[config.mk]
export PLATFORM = ihp-sg13g2
export DESIGN_NAME = boreal_action_arbiter
export DESIGN_NICKNAME = d
export VERILOG_FILES = /design/src/rtl/boreal_action_arbiter.sv
export SDC_FILE = /design/constraint.sdc
export NUM_CORES = 1
export LEC_CHECK = 0
export ABC_AREA = 1
export BUFFER_PORTS_ARGS = -buffer_cell sg13g2_buf_2
export CAP_MARGIN = 20
export CORE_UTILIZATION = 53
export DETAILED_ROUTE_END_ITERATION = 10
export GPL_ROUTABILITY_DRIVEN = 0
export PLACE_DENSITY_LB_ADDON = 0.05
export REMOVE_ABC_BUFFERS = 1
export SYNTH_ARGS = -nofsm -noshare
export SYNTH_HDL_FRONTEND = slang
export SYNTH_SLANG_ARGS = --single-unit
[constraint.sdc]
create_clock -name clk -period 2.3 [get_ports clk]
set_input_delay 0.345 -clock clk [delete_from_list [all_inputs] [get_ports clk]]
set_output_delay 0.345 -clock clk [all_outputs]
set_load 0.1 [all_outputs]
[src/rtl/boreal_action_arbiter.sv]
// ---------------------------------------------------------------------------
// boreal_action_arbiter
//
// Round-robin arbiter that funnels action requests from N_REQ Decision VM
// instances into the single action port of the Gate. One transaction at a
// time: pick a requester, present its latched payload to the Gate, wait for
// the Gate to accept (gate_ready falls) and complete (gate_ready rises), then
// hand the completion back to the granted requester as a low pulse on its
// rq_ready.
//
// Handshake semantics (both sides): a ready line that is high means "idle,
// able to take an action". The consumer drops ready to accept an action and
// raises it again on completion, so an accept/complete pair shows up as a low
// pulse on ready. Toward the Gate, gate_valid is held from the cycle after
// the pick until the Gate's ready is sampled low (accept) or the accept
// timeout expires. Toward the requesters, only the granted requester's
// rq_ready ever goes low; everyone else sees a constant 1 and keeps waiting.
//
// Ports:
//   clk, rst_n                  clock, synchronous active-low reset
//   arb_enable                  1 = new picks allowed (in-flight work always finishes)
//   rq_valid[N_REQ]             per-requester request
//   rq_opcode/target/arg0/arg1  per-requester payload, requester i at [32i+31:32i]
//   rq_ready[N_REQ]             per-requester ready (low pulse = accept/complete)
//   gate_valid                  action valid toward the Gate
//   gate_opcode/target/arg0/arg1 payload latched at the pick
//   gate_ready                  Gate ready
//   grant_id                    current or last granted requester
//   busy                        any state other than IDLE
//   err_timeout                 sticky accept-timeout flag, cleared only by reset
//   grant_count                 completed (non-timeout) grants, saturating
//   state_dbg                   current FSM state for observation
// ---------------------------------------------------------------------------
module boreal_action_arbiter #(
    parameter int N_REQ   = 4,
    parameter int TIMEOUT = 255
) (
    input  logic                 clk,
    input  logic                 rst_n,
    input  logic                 arb_enable,
    input  logic [N_REQ-1:0]     rq_valid,
    input  logic [N_REQ*32-1:0]  rq_opcode,
    input  logic [N_REQ*32-1:0]  rq_target,
    input  logic [N_REQ*32-1:0]  rq_arg0,
    input  logic [N_REQ*32-1:0]  rq_arg1,
    output logic [N_REQ-1:0]     rq_ready,
    output logic                 gate_valid,
    output logic [31:0]          gate_opcode,
    output logic [31:0]          gate_target,
    output logic [31:0]          gate_arg0,
    output logic [31:0]          gate_arg1,
    input  logic                 gate_ready,
    output logic [2:0]           grant_id,
    output logic                 busy,
    output logic                 err_timeout,
    output logic [15:0]          grant_count,
    output logic [1:0]           state_dbg
);

    localparam logic [1:0] S_IDLE      = 2'd0;
    localparam logic [1:0] S_ISSUE     = 2'd1;
    localparam logic [1:0] S_WAIT_DONE = 2'd2;
    localparam logic [1:0] S_RELEASE   = 2'd3;

    logic [1:0]  state;
    logic [2:0]  last_grant;
    logic [15:0] tmo_cnt;
    logic        timed_out;   // current transaction ended by timeout

    // Payloads unpacked into 8-entry arrays so a 3-bit index always fits,
    // independent of N_REQ. Unused slots read as zero and are never picked.
    logic [31:0] op_arr  [8];
    logic [31:0] tgt_arr [8];
    logic [31:0] a0_arr  [8];
    logic [31:0] a1_arr  [8];
    logic [7:0]  valid_pad;

    for (genvar i = 0; i < 8; i++) begin : g_unpack
        if (i < N_REQ) begin : g_used
            assign op_arr[i]  = rq_opcode[32*i +: 32];
            assign tgt_arr[i] = rq_target[32*i +: 32];
            assign a0_arr[i]  = rq_arg0[32*i +: 32];
            assign a1_arr[i]  = rq_arg1[32*i +: 32];
        end else begin : g_unused
            assign op_arr[i]  = '0;
            assign tgt_arr[i] = '0;
            assign a0_arr[i]  = '0;
            assign a1_arr[i]  = '0;
        end
    end

    assign valid_pad = 8'(rq_valid);

    // Round-robin search starting at last_grant+1 with wrap. The loop runs
    // from the farthest candidate to the nearest so the nearest valid
    // requester overwrites any earlier hit.
    logic       pick_found;
    logic [2:0] pick_idx;
    logic [2:0] cand;

    always_comb begin
        pick_found = 1'b0;
        pick_idx   = '0;
        cand       = '0;
        for (int k = N_REQ; k >= 1; k--) begin
            cand = 3'((int'(last_grant) + k) % N_REQ);
            if (valid_pad[cand]) begin
                pick_found = 1'b1;
                pick_idx   = cand;
            end
        end
    end

    // Only the granted requester ever sees ready low: through WAIT_DONE, and
    // for the single RELEASE cycle after a timeout (the synthetic completion
    // pulse that keeps it from deadlocking).
    always_comb begin
        rq_ready = '1;
        for (int i = 0; i < N_REQ; i++) begin
            if (grant_id == 3'(i) &&
                (state == S_WAIT_DONE || (state == S_RELEASE && timed_out))) begin
                rq_ready[i] = 1'b0;
            end
        end
    end

    assign busy      = (state != S_IDLE);
    assign state_dbg = state;

    always_ff @(posedge clk) begin
        if (!rst_n) begin
            state       <= S_IDLE;
            last_grant  <= 3'(N_REQ - 1);
            tmo_cnt     <= '0;
            timed_out   <= 1'b0;
            gate_valid  <= 1'b0;
            gate_opcode <= '0;
            gate_target <= '0;
            gate_arg0   <= '0;
            gate_arg1   <= '0;
            grant_id    <= '0;
            err_timeout <= 1'b0;
            grant_count <= '0;
        end else begin
            case (state)
                S_IDLE: begin
                    if (arb_enable && gate_ready && pick_found) begin
                        gate_opcode <= op_arr[pick_idx];
                        gate_target <= tgt_arr[pick_idx];
                        gate_arg0   <= a0_arr[pick_idx];
                        gate_arg1   <= a1_arr[pick_idx];
                        grant_id    <= pick_idx;
                        tmo_cnt     <= '0;
                        timed_out   <= 1'b0;
                        gate_valid  <= 1'b1;
                        state       <= S_ISSUE;
                    end
                end
                S_ISSUE: begin
                    if (!gate_ready) begin
                        // Gate accepted the action.
                        gate_valid <= 1'b0;
                        state      <= S_WAIT_DONE;
                    end else if (tmo_cnt == 16'(TIMEOUT)) begin
                        gate_valid  <= 1'b0;
                        err_timeout <= 1'b1;
                        timed_out   <= 1'b1;
                        state       <= S_RELEASE;
                    end else begin
                        tmo_cnt <= tmo_cnt + 16'd1;
                    end
                end
                S_WAIT_DONE: begin
                    if (gate_ready) begin
                        state <= S_RELEASE;
                    end
                end
                S_RELEASE: begin
                    last_grant <= grant_id;
                    if (!timed_out && grant_count != 16'hFFFF) begin
                        grant_count <= grant_count + 16'd1;
                    end
                    state <= S_IDLE;
                end
                default: begin
                    state <= S_IDLE;
                end
            endcase
        end
    end

endmodule

; ---- After elaboration in Yosys (flattened, before gate mapping)
; Index checks and enable logic that the tools add are counted.
[classes]
reduce_logical = 25
n_shift = 0
n_lt_le_gt_ge = 5
mul = 0
n_eq_ne = 14
add_sub_neg = 6
mux = 49
div = 0
bitwise_logic = 5
[op_table]
columns = operator, count
row1 = $bmux 32 s3, 4
row2 = $mux 32, 8
row3 = $mux 16, 3
row4 = $add 16x1->16 const B, 2
row5 = $pmux 16 s2, 1
row6 = $mux 1, 18
row7 = $eq 16x8->1 const B, 1
row8 = $lt 3x4->1 const B, 4
row9 = $ne 16x16->1 const B, 1
row10 = $bmux 1 s3, 4
row11 = $mux 3, 4
row12 = $ne 2x2->1 const B, 5
row13 = $reduce_and 3->1, 3
row14 = $logic_and 1x1->1, 8
row15 = $mux 2, 4
row16 = $pmux 2 s4, 1
row17 = $reduce_and 4->1, 2
row18 = $reduce_or 2->1, 4
row19 = $eq 3x2->1 const B, 2
row20 = $add 2x1->2 const B, 2
row21 = $add 2x2->2 const B, 2
row22 = $and 1x1->1 const A, 4
row23 = $eq 2x2->1 const B, 2
row24 = $ge 4x4->1 const B, 1
row25 = 11 further kinds, 14
[totals]
regBits = 170
n_memories = 0
in_bits = 520
rom_bits = 0
latch_bits = 0
elab_cells = 116
out_inout_bits = 156
ramBits = 0

; ---- Depth between registers and ports, before layout
; Gate-level depths: netlist of run 1.
[depth]
ltp_word = 13
depth_mapped = 16
depth_no_buf = 13

; ---- Worst setup path before layout of run 1
; No wires, ideal clock.
[synth_timing]
kind = register to output
startpoint = register state[1], in the netlist state_dbg[1]
endpoint = output rq_ready[0]
slack_ns = 0.423
t_arrival_ns = 1.532
stages_incl_launch_ff = 3
cell_sequence = dfrbpq_1 buf_1 nand4_1
[synth_via]
elab_chain_len = 5
[synth_rtl]
columns = element, line_no
row1 = from (decl), 65  ; logic [1:0] state;
row2 = from (signal assigned), 132  ; state <= S_IDLE;
row3 = from (signal assigned), 156  ; state <= S_ISSUE;
row4 = from (signal assigned), 163  ; state <= S_WAIT_DONE;
row5 = $eq 2x2->1, 121  ; (state == S_WAIT_DONE || (state == S_RELEASE && timed_out))) begin
row6 = $logic_and 1x1->1, 121
row7 = $logic_or 1x1->1 (*), 121
row8 = $logic_and 1x1->1 (*), 120  ; if (grant_id == 3'(i) &&
row9 = $mux 1 (*), 120
row10 = to (decl), 46  ; output logic [N_REQ-1:0] rq_ready,
; Every way passes the cells marked *; elsewhere a longest branch is shown, timed or not.

; ---- Worst setup path in the final report of run 1
[layout_timing]
startpoint = register last_grant[0]
endpoint = register gate_target[25]
[layout_via]
elab_chain_len = 13
[layout_rtl]
columns = element, line_no
row1 = from (decl), 66  ; logic [2:0] last_grant;
row2 = from (signal assigned), 133  ; last_grant <= 3'(N_REQ - 1);
row3 = from (signal assigned), 179  ; last_grant <= grant_id;
row4 = $add 2x1->2, 106  ; cand = 3'((int'(last_grant) + k) % N_REQ);
row5 = $reduce_or 2->1 (no source line), n/a
row6 = $and 1x1->1 (no source line), n/a
row7 = $bmux 1 s3, 107  ; if (valid_pad[cand]) begin
row8 = $mux 1 (implied by the code), 107
row9 = $mux 3 (4 in series), 107
row10 = $not 3->4 (implied by the code), 149  ; gate_target <= tgt_arr[pick_idx];
row11 = $bmux 32 s3, 149
row12 = $mux 32 (implied by the code) (2 in series), 149
row13 = to (signal assigned), 149
row14 = to (decl), 49  ; output logic [31:0] gate_target,
; Parallel ways exist; a longest one is shown, timed or not. The select of a mux whose other input is x is not followed.
; A chain may end at the register's enable or synchronous reset.

==> results.yml, run 1 <==
route:
  drt-initial-drc-count: 1094
  vias: 15000
  first_pass_iters: 5
  wl_metal2_um: 35000
  wl_metal4_um: 3630
  wl_metal3_um: 35900
  wire_per_inst_um: 27.6
  drc: 0
  viasPerCell: 5.54
  ant_nets: 0
  drt-total-wl_um: 74600
timing:
  finalWorstSetupSlack_ns: 0.232
  worstMarginPinSlew_ns: 0.291
  final.period_utilization_pct: 89.9
  setup_viol: 0
  drv_fanout: 1
  finalCriticalPeriod_ns: 2.07
  slew_headroom_pct: 88.4
  rsz0062_at_grt: "no"
  finalSetupTns_ns: 0
  fin_skew_ns: 0.00951
  fmax_mhz: 484
  drv_slew: 0
  finalHoldViolCount: 0
clocking:
  clock-sinks: 169
  clk_pin_slew_worst_paths_ns: 0.03
  ctsHoldBuffers: 0
  root_buffer: "buf_8"
  htreeDepth: 5
  cts_buffers: 49
  cts_max_path_buffers: 3
  clock_latency_ns: 0.37
  cts_tree: "built"
worst_setup_path:
  worstSetupPathType: "flop to flop"
  rr_endpoint: "gate_target[25]$_SDFFE_PN0P_"
  required_ns: 2.55
  r2r_cells: 18
  start_kind: "flop"
  cp.arrival_ns: 2.32
  r2r_slack_ns: 0.23
  end_kind: "flop"
  worstPathMaxFanout: 8
  reg2reg_from: "last_grant[0]$_SDFFE_PN1P_"
floorplan:
  nWellTaps: 0
  dieHeight_um: 237
  io-pin-count: 676
  start_util_pct: 53.5
  design.core.area_um2: 40400
  row_count: 53
  dieArea_um2: 56200
  die_x_um: 237
placed_design:
  place_ws_ns: 0.132
  dpl_cell_area_um2: 28700
  io_buffers: 674
  hpwl_um: 64800
yosys:
  yosysTopAreaCellShare_pct: 38.3
  synthesis.instances: 1720
  avgSynthCellArea_um2: 12.6
  ys_seq_elements: 169
  seq_area_frac_synth_pct: 38.3
  synth_top_area_cell: "dfrbpq_1"
  synthTopCellsByCount: "nand2_1, nand3_1, dfrbpq_1"
  synth_area_leaders: "dfrbpq_1, nand2_1, nand3_1"
  yosysMostFrequentCell: "nand2_1"
  synth-main-ff-cell: "dfrbpq_1"
  synth_area_um2: 21600
  synth_cell_types: 28
  yosys_warnings: 1
pwr:
  power_switching_mw: 3.08
  power_density_nw_per_um2: 341
  clkPwrFrac_pct: 29.4
  ir_drop_uv: 16800
  power.leakage_nw: 802
  switching_share_pct: 29.9
  p_seq_share_pct: 42.2
  comb_power_share_pct: 28.3
  internal-power_mw: 7.22
outcome:
  status: "finished, violations left"
  violations: "max-fanout violations"
job:
  maxCapViolCount: 0
finish:
  drive_above_1_share_pct: 28.7
  area_growth_pct: 39.8
  n_antenna_cell: 0
  nNetsFinal: 3216
  postLayoutCellArea_um2: 30200
  fin_util_pct: 74.9
grt:
  grt.total_usage_pct: 16.9
  antenna_found_initial: 0
  grt_pass1_vias: 15000
  grt_pass1_wl_um: 108000
  gr-total-overflow: 0
  grt_max_degree: 17
hold_path:
  min_to: "gate_arg1[28]$_SDFFE_PN0P_"
  hold_path_class: "input port to flop"
  holdPathStages: 3
  worstHoldStart: "rst_n"
==> worst max path at each step <==
stage,cells after the start,slack (ns),end,startpoint
after floorplan,13,-2.05,gate_arg0[23]$_SDFFE_PN0P_,rq_valid[2]
after global placement,12,0.31,gate_target[24]$_SDFFE_PN0P_,rq_valid[2]
after detailed placement,17,0.13,gate_target[25]$_SDFFE_PN0P_,rq_valid[2]
after CTS,17,0.17,gate_target[25]$_SDFFE_PN0P_,last_grant[0]$_SDFFE_PN1P_
after global routing,18,0.06,gate_opcode[16]$_SDFFE_PN0P_,last_grant[0]$_SDFFE_PN1P_
final,18,0.23,gate_target[25]$_SDFFE_PN0P_,last_grant[0]$_SDFFE_PN1P_
==> per-stage QoR <==
step | power (mW) | cells | hold WS [ns]
after floorplan | 6.60 | 1756 | 0.275
after global routing | 10.7 | 2703 | 0.179
after CTS | 10.3 | 2703 | 0.187
after detailed placement | 7.24 | 2645 | 0.284
final | 10.3 | 2703 | 0.201
after global placement | 7.20 | 2644 | 0.282
==> per-layer routing <==
layer	part of all wire, %	up-vias	track usage [%]
Metal2	47	6905	38.7
Metal5	0.12	-	0.0686
Metal3	48	551	29.0
Metal4	4.9	4	0.589
Metal1	-	7505	-
==> power groups by stage <==
stage | Sequential, mW | Combinational [mW] | Clock [mW]
detailed placement | 4.38 | 2.86 | 0
global route | 4.36 | 3.14 | 3.18
global placement | 4.37 | 2.83 | 0
CTS | 4.35 | 2.87 | 3.05
finish | 4.35 | 2.92 | 3.03
floorplan | 5.06 | 1.54 | 0
==> cell families (layout without fill, tap and decap cells) <==
group           count (synthesis)  count (layout)  synth area share, %
buf+inv                       173             988                 10.1
simple gates                 1246            1246                 46.0
other cells                     2             170               0.0671
xor+xnor                        5               5                0.336
compound gates                125             125                 5.24
flops                         169             169                 38.3
==> cell type report <==
cell class | count | area, µm²
repair buffers | 889 | 7790
clock inverters | 9 | 49.0
tie cells | 170 | 1230
clock buffers | 49 | 1500
inverters | 41 | 229
multi-input cells | 1376 | 11200
fillers | 2091 | 10100
flip-flops and latches | 169 | 8280
==> layout by cell type, fill, tap and decap left out, drive strengths merged, types with 3 or more instances in the layout <==
cell type | netlist | final
nand2 | 776 | 776
nor2b | 9 | 9
buf | 132 | 938
dfrbpq | 169 | 169
nor2 | 63 | 63
nand3 | 356 | 356
xnor2 | 3 | 3
a21oi | 62 | 62
nand2b | 7 | 7
tiehi | 1 | 169
inv | 41 | 50
nand4 | 11 | 11
o21ai | 63 | 63
nor3 | 18 | 18
==> sequential cells by signal (all words and copies together) (netlist names) <==
register and count:
timed_out 1, tmo_cnt 16, gate_opcode 32, gate_arg1 32
state_dbg 2, grant_id 2, gate_arg0 32, grant_count 16
gate_valid 1, err_timeout 1, gate_target 32, last_grant 2
==> critical path: stages (launching register included) <==
cell      delay (ns)
dfrbpq_1        0.24
buf_1           0.15
inv_2           0.08
nand2_1         0.05
nand2_1         0.07
nor2_1          0.12
nor2_1          0.09
nand2_2         0.06
nand2_1         0.08
nand2_1         0.04
nand2_1         0.12
buf_2           0.13
buf_2           0.10
buf_2           0.14
buf_1           0.16
nand2_1         0.07
nand3_1         0.11
nand3_1         0.09
nand2_1         0.05
==> what timing repair did <==
item,in CTS,in global routing
resized for setup,0,1
setup endpoints to repair,0,3
setup buffers,0,0
Power figures use the tool's default switching activity.
==> inputs of run 2 (changes only) <==
--- a/config.mk
+++ b/config.mk
@@ -6,11 +6,13 @@
 export NUM_CORES = 1
 export LEC_CHECK = 0
 export ABC_AREA = 1
+export ABC_CLOCK_PERIOD_IN_PS = 2300
 export BUFFER_PORTS_ARGS = -buffer_cell sg13g2_buf_2
 export CAP_MARGIN = 20
 export CORE_UTILIZATION = 53
 export DETAILED_ROUTE_END_ITERATION = 10
 export GPL_ROUTABILITY_DRIVEN = 0
+export MAX_ROUTING_LAYER = Metal4
 export PLACE_DENSITY_LB_ADDON = 0.05
 export REMOVE_ABC_BUFFERS = 1
 export SYNTH_ARGS = -nofsm -noshare
==> run 2 against run 1 <==
  * The run still ends with max-fanout violations unresolved
  * Core utilization unchanged
  * Critical path depth unchanged
  * Global-route usage increased by 6.4 points
  * Sequential share of layout area unchanged
  * Sequential power about the same
  * Largest power group unchanged
  * Combinational power about the same
==> results.yml, run 2 (same netlist as run 1, synthesis figures left out) <==
outcome:
  status: "finished, violations left"
  violations: "max-fanout violations"
grt:
  grt_pass1_wl_um: 108000
  antenna_found_initial: 0
  gr-total-overflow: 0
  grt_max_degree: 17
  grt_pass1_vias: 15200
  grt.total_usage_pct: 23.3
finish:
  final_cells: 2703
  nNetsFinal: 3216
  drive_above_1_share_pct: 28.7
  n_antenna_cell: 0
  mostFrequentLayoutCells: "nand2_1, buf_2, nand3_1, buf_1"
  fin_util_pct: 74.9
  postLayoutCellArea_um2: 30200
  mostFrequentLayoutCell: "nand2_1"
  area_growth_pct: 39.8
  n_fill_cell: 2091
clocking:
  clock-sinks: 169
  clock_latency_ns: 0.37
  htreeDepth: 5
  cts_tree: "built"
  cts_max_path_buffers: 3
  clk_pin_slew_worst_paths_ns: 0.03
  ctsHoldBuffers: 0
  cts.repair.resized: 0
  cts_setup_buffers: 0
  root_buffer: "buf_8"
  cts_buffers: 49
floorplan:
  start_util_pct: 53.5
  row_count: 53
  nWellTaps: 0
  dieHeight_um: 237
  die_x_um: 237
  io-pin-count: 676
  dieArea_um2: 56200
  design.core.area_um2: 40400
timing:
  drv_slew: 0
  rsz0062_at_grt: "no"
  drv_fanout: 1
  whs_ns: 0.205
  fin_skew_ns: 0.0114
  finalHoldViolCount: 0
  finalCriticalPeriod_ns: 2.09
  worstMarginPinSlew_ns: 0.300
  slew_headroom_pct: 88.1
  final.period_utilization_pct: 90.7
  finalWorstSetupSlack_ns: 0.215
  setup_viol: 0
  fmax_mhz: 480
worst_setup_path:
  start_kind: "flop"
  cp.arrival_ns: 2.33
  cp_slowest_cell: "dfrbpq_1"
  end_kind: "flop"
  worstPathMaxFanout: 8
  r2r_slack_ns: 0.21
  critPathMostFrequentCell: "nand2_1"
  required_ns: 2.55
  crit_family: "simple AND/OR/NAND/NOR gates"
  cpPeakStageDelay_ns: 0.24
  worstSetupPathType: "flop to flop"
  path_cells: "buf_1, inv_2, nand2_1, nand2_1, nor2_1, nor2_1, nand2_2, nand2_1, nand2_1, nand2_1, buf_2, buf_2, buf_2, buf_1, nand2_1, nand3_1, nand3_1, nand2_1"
  crit_buf_inv: 6
hold_path:
  hold_path_class: "input port to flop"
route:
  drc: 0
  viasPerCell: 5.52
  first_pass_iters: 5
  drt-total-wl_um: 74500
  vias: 14900
  wire_per_inst_um: 27.6
  drt-initial-drc-count: 1176
  ant_nets: 0
placed_design:
  hpwl_um: 64800
  dp_cells: 2645
  io_buffers: 674
  place_ws_ns: 0.132
  dpl_cell_area_um2: 28700
pwr:
  ir_drop_uv: 16700
  power_density_nw_per_um2: 341
  power.leakage_nw: 802
job:
  maxCapViolCount: 0
run 2: worst paths after layout:
check,endpoint,start,cells past startpoint
worst min-delay path,gate_arg1[28]$_SDFFE_PN0P_,rst_n,3
worst min register to register,gate_target[6]$_SDFFE_PN0P_,gate_target[6]$_SDFFE_PN0P_,2
worst max register to register,gate_target[15]$_SDFFE_PN0P_,last_grant[0]$_SDFFE_PN1P_,18
worst max-delay path,gate_target[15]$_SDFFE_PN0P_,last_grant[0]$_SDFFE_PN1P_,18
run 2: final cells by class:
type | instances | area [µm²] | share of cell area (%)
inverters | 41 | 229 | 0.756
multi-input cells | 1376 | 11200 | 36.9
tie cells | 170 | 1230 | 4.08
clock inverters | 9 | 49.0 | 0.162
clock buffers | 49 | 1500 | 4.97
flip-flops and latches | 169 | 8280 | 27.4
repair buffers | 889 | 7790 | 25.8
run 2: tightest hold or removal path: stages:
cell	delay (ns)
buf_2	0.11
o21ai_1	0.06
a21oi_1	0.03
run 2: through the flow:
| stage | setup TNS (ns) | power [mW] |
|---|---|---|
| 2_1_floorplan | -285.16 | 6.60 |
| 3_3_place_gp | 0 | 7.20 |
| 3_5_place_dp | 0 | 7.24 |
| 4_1_cts | 0 | 10.3 |
| 5_1_grt | 0 | 10.7 |
| 6_report | 0 | 10.3 |
run 2: metal layers:
layer	vias to the layer above	GRT usage, %	wire length (µm)	part of all wire [%]
Metal3	527	29.1	35900	48
Metal1	7506	-	-	-
Metal2	6894	38.6	34900	47
Metal5	-	-	0	0
Metal4	0	0.635	3760	5.0
run 2: power breakdown:
group	switching (mW)	internal, mW
Combinational	2.03	0.884
Clock	0.963	2.07
Sequential	0.0875	4.26
Total	3.08	7.22
==> inputs of run 3 (changes only) <==
--- a/config.mk
+++ b/config.mk
@@ -13,7 +13,7 @@
 export DETAILED_ROUTE_END_ITERATION = 10
 export GPL_ROUTABILITY_DRIVEN = 0
 export MAX_ROUTING_LAYER = Metal4
-export PLACE_DENSITY_LB_ADDON = 0.05
+export PLACE_DENSITY = 0.9
 export REMOVE_ABC_BUFFERS = 1
 export SYNTH_ARGS = -nofsm -noshare
 export SYNTH_HDL_FRONTEND = slang
==> run 3 against run 2 <==
  * The run still ends with max-fanout violations unresolved
  * Sequential share of layout area shrank 0.074 points
  * Final cell count rose by 0.30%
  * Worst setup slack improved by 0.051 ns
  * Critical path depth down 6
  * Count of clock-buffer cells in the layout unchanged
  * Core utilization increased by 0.20 points
  * Register-to-register slack improved by 0.05 ns
  * Design area grew 0.27%
  * Fmax grew 2.5%
  * Via count increased by 3.3%
==> results.yml, run 3 (same netlist as run 1, synthesis figures left out) <==
grt:
  grt.total_usage_pct: 23.2
  grt_pass1_wl_um: 109000
  antenna_found_initial: 0
  gr-total-overflow: 0
  grt_pass1_vias: 15300
  grt_max_degree: 17
route:
  wire_per_inst_um: 27.5
  drt-initial-drc-count: 1450
  first_pass_iters: 4
  ant_nets: 0
  vias: 15400
  viasPerCell: 5.69
  drt-total-wl_um: 74700
  drc: 0
timing:
  fin_skew_ns: 0.0138
  finalCriticalPeriod_ns: 2.03
  slew_headroom_pct: 84.1
  setup_viol: 0
  fmax_mhz: 491
  finalHoldViolCount: 0
  drv_slew: 0
  final.period_utilization_pct: 88.5
  drv_fanout: 1
  worstMarginPinSlew_ns: 0.398
  rsz0062_at_grt: "no"
worst_setup_path:
  critPathMostFrequentCell: "buf_1"
  path_cells: "buf_1, nand2_1, o21ai_1, nor2_2, nand2_2, nand4_1, inv_2, buf_1, buf_1, buf_1, o21ai_1, a21oi_1"
  worstPathMaxFanout: 8
  cpPeakStageDelay_ns: 0.25
  r2r_cells: 12
  worstSetupPathType: "flop to flop"
  r2r_slack_ns: 0.27
  cp.arrival_ns: 2.26
  startpoint: "last_grant[0]$_SDFFE_PN1P_"
  required_ns: 2.53
  reg2reg_from: "last_grant[0]$_SDFFE_PN1P_"
  rr_endpoint: "gate_arg1[14]$_SDFFE_PN0P_"
  start_kind: "flop"
  end_kind: "flop"
  cp_slowest_cell: "dfrbpq_1"
clocking:
  cts_buffers: 49
  root_buffer: "buf_8"
  clk_pin_slew_worst_paths_ns: 0.03
  ctsHoldBuffers: 0
  cts_tree: "built"
  clock-sinks: 169
  clock_latency_ns: 0.37
  cts_setup_buffers: 0
  htreeDepth: 5
  cts.repair.resized: 0
  cts_max_path_buffers: 3
finish:
  postLayoutCellArea_um2: 30300
  nNetsFinal: 3224
  mostFrequentLayoutCells: "nand2_1, buf_2, nand3_1, buf_1"
  mostFrequentLayoutCell: "nand2_1"
  drive_above_1_share_pct: 28.7
  area_growth_pct: 40.2
  n_antenna_cell: 0
floorplan:
  start_util_pct: 53.5
  design.core.area_um2: 40400
  dieHeight_um: 237
  io-pin-count: 676
  nWellTaps: 0
  dieArea_um2: 56200
  die_x_um: 237
  row_count: 53
outcome:
  violations: "max-fanout violations"
  status: "finished, violations left"
hold_path:
  worstHoldStart: "rst_n"
  holdPathStages: 3
  min_to: "grant_count[9]$_SDFFE_PN0P_"
  hold_path_class: "input port to flop"
placed_design:
  io_buffers: 674
  hpwl_um: 63700
  dpl_cell_area_um2: 28800
pwr:
  ir_drop_uv: 16300
  power.leakage_nw: 835
  power_density_nw_per_um2: 340
  total_power_mw: 10.3
job:
  maxCapViolCount: 0
run 3: cell count changes in the layout (fill, tap and decap cells not counted), sizes merged:
cell / before / now
buf: 938 / 946
run 3: stage by stage:
stage / setup WS, ns / hold WS (ns) / utilization [%] / TNS [ns] / instances
floorplan: -2.05 / 0.275 / - / -285.16 / 1756
global placement: 0.234 / 0.282 / 71.2 / 0 / 2652
detailed placement: 0.168 / 0.283 / 71.2 / 0 / 2653
CTS: 0.228 / 0.169 / 75.1 / 0 / 2711
global route: 0.0272 / 0.177 / 75.1 / 0 / 2711
finish: 0.265 / 0.187 / 75.1 / 0 / 2711
run 3: critical path, delay by kind of cell, from the launching register on:
| family | cells | cell delay (ns) |
|---|---|---|
| buffers and inverters | 5 | 0.92 |
| and+or+nand+nor | 4 | 0.42 |
| AOI/OAI and AO/OA | 3 | 0.31 |
| DFF | 1 | 0.25 |
run 3: routing by layer:
layer   share of wire [%]  wire (µm)  GRT usage, %  vias up
Metal3                 49      36500          28.9      742
Metal2                 46      34000          38.7     7149
Metal4                5.6       4180         0.449        0
Metal5                  0          0             -        -
Metal1                  -          -             -     7523
run 3: how the worst max path moves through the flow:
| stage | to | cells past startpoint |
|---|---|---|
| 3_5_place_dp | tmo_cnt[6]$_SDFFE_PN0P_ | 11 |
| 2_1_floorplan | gate_arg0[23]$_SDFFE_PN0P_ | 13 |
| 4_1_cts | tmo_cnt[6]$_SDFFE_PN0P_ | 10 |
| 5_1_grt | gate_arg0[30]$_SDFFE_PN0P_ | 12 |
| 6_report | gate_arg1[14]$_SDFFE_PN0P_ | 12 |
| 3_3_place_gp | tmo_cnt[6]$_SDFFE_PN0P_ | 11 |
run 3: area by class of cell:
| class | instances | area, µm² |
|---|---|---|
| Inverter | 41 | 229 |
| Fill cell | 1877 | 10100 |
| Sequential cell | 169 | 8280 |
| Tie cell | 170 | 1230 |
| Clock buffer | 49 | 1500 |
| Clock inverter | 9 | 49.0 |
| Timing Repair Buffer | 897 | 7880 |
| Multi-Input combinational cell | 1376 | 11200 |
run 3: power by group:
part / internal (mW) / switching, mW
logic: 0.896 / 2.03
clock network: 2.07 / 0.970
registers: 4.26 / 0.0858
total: 7.23 / 3.09
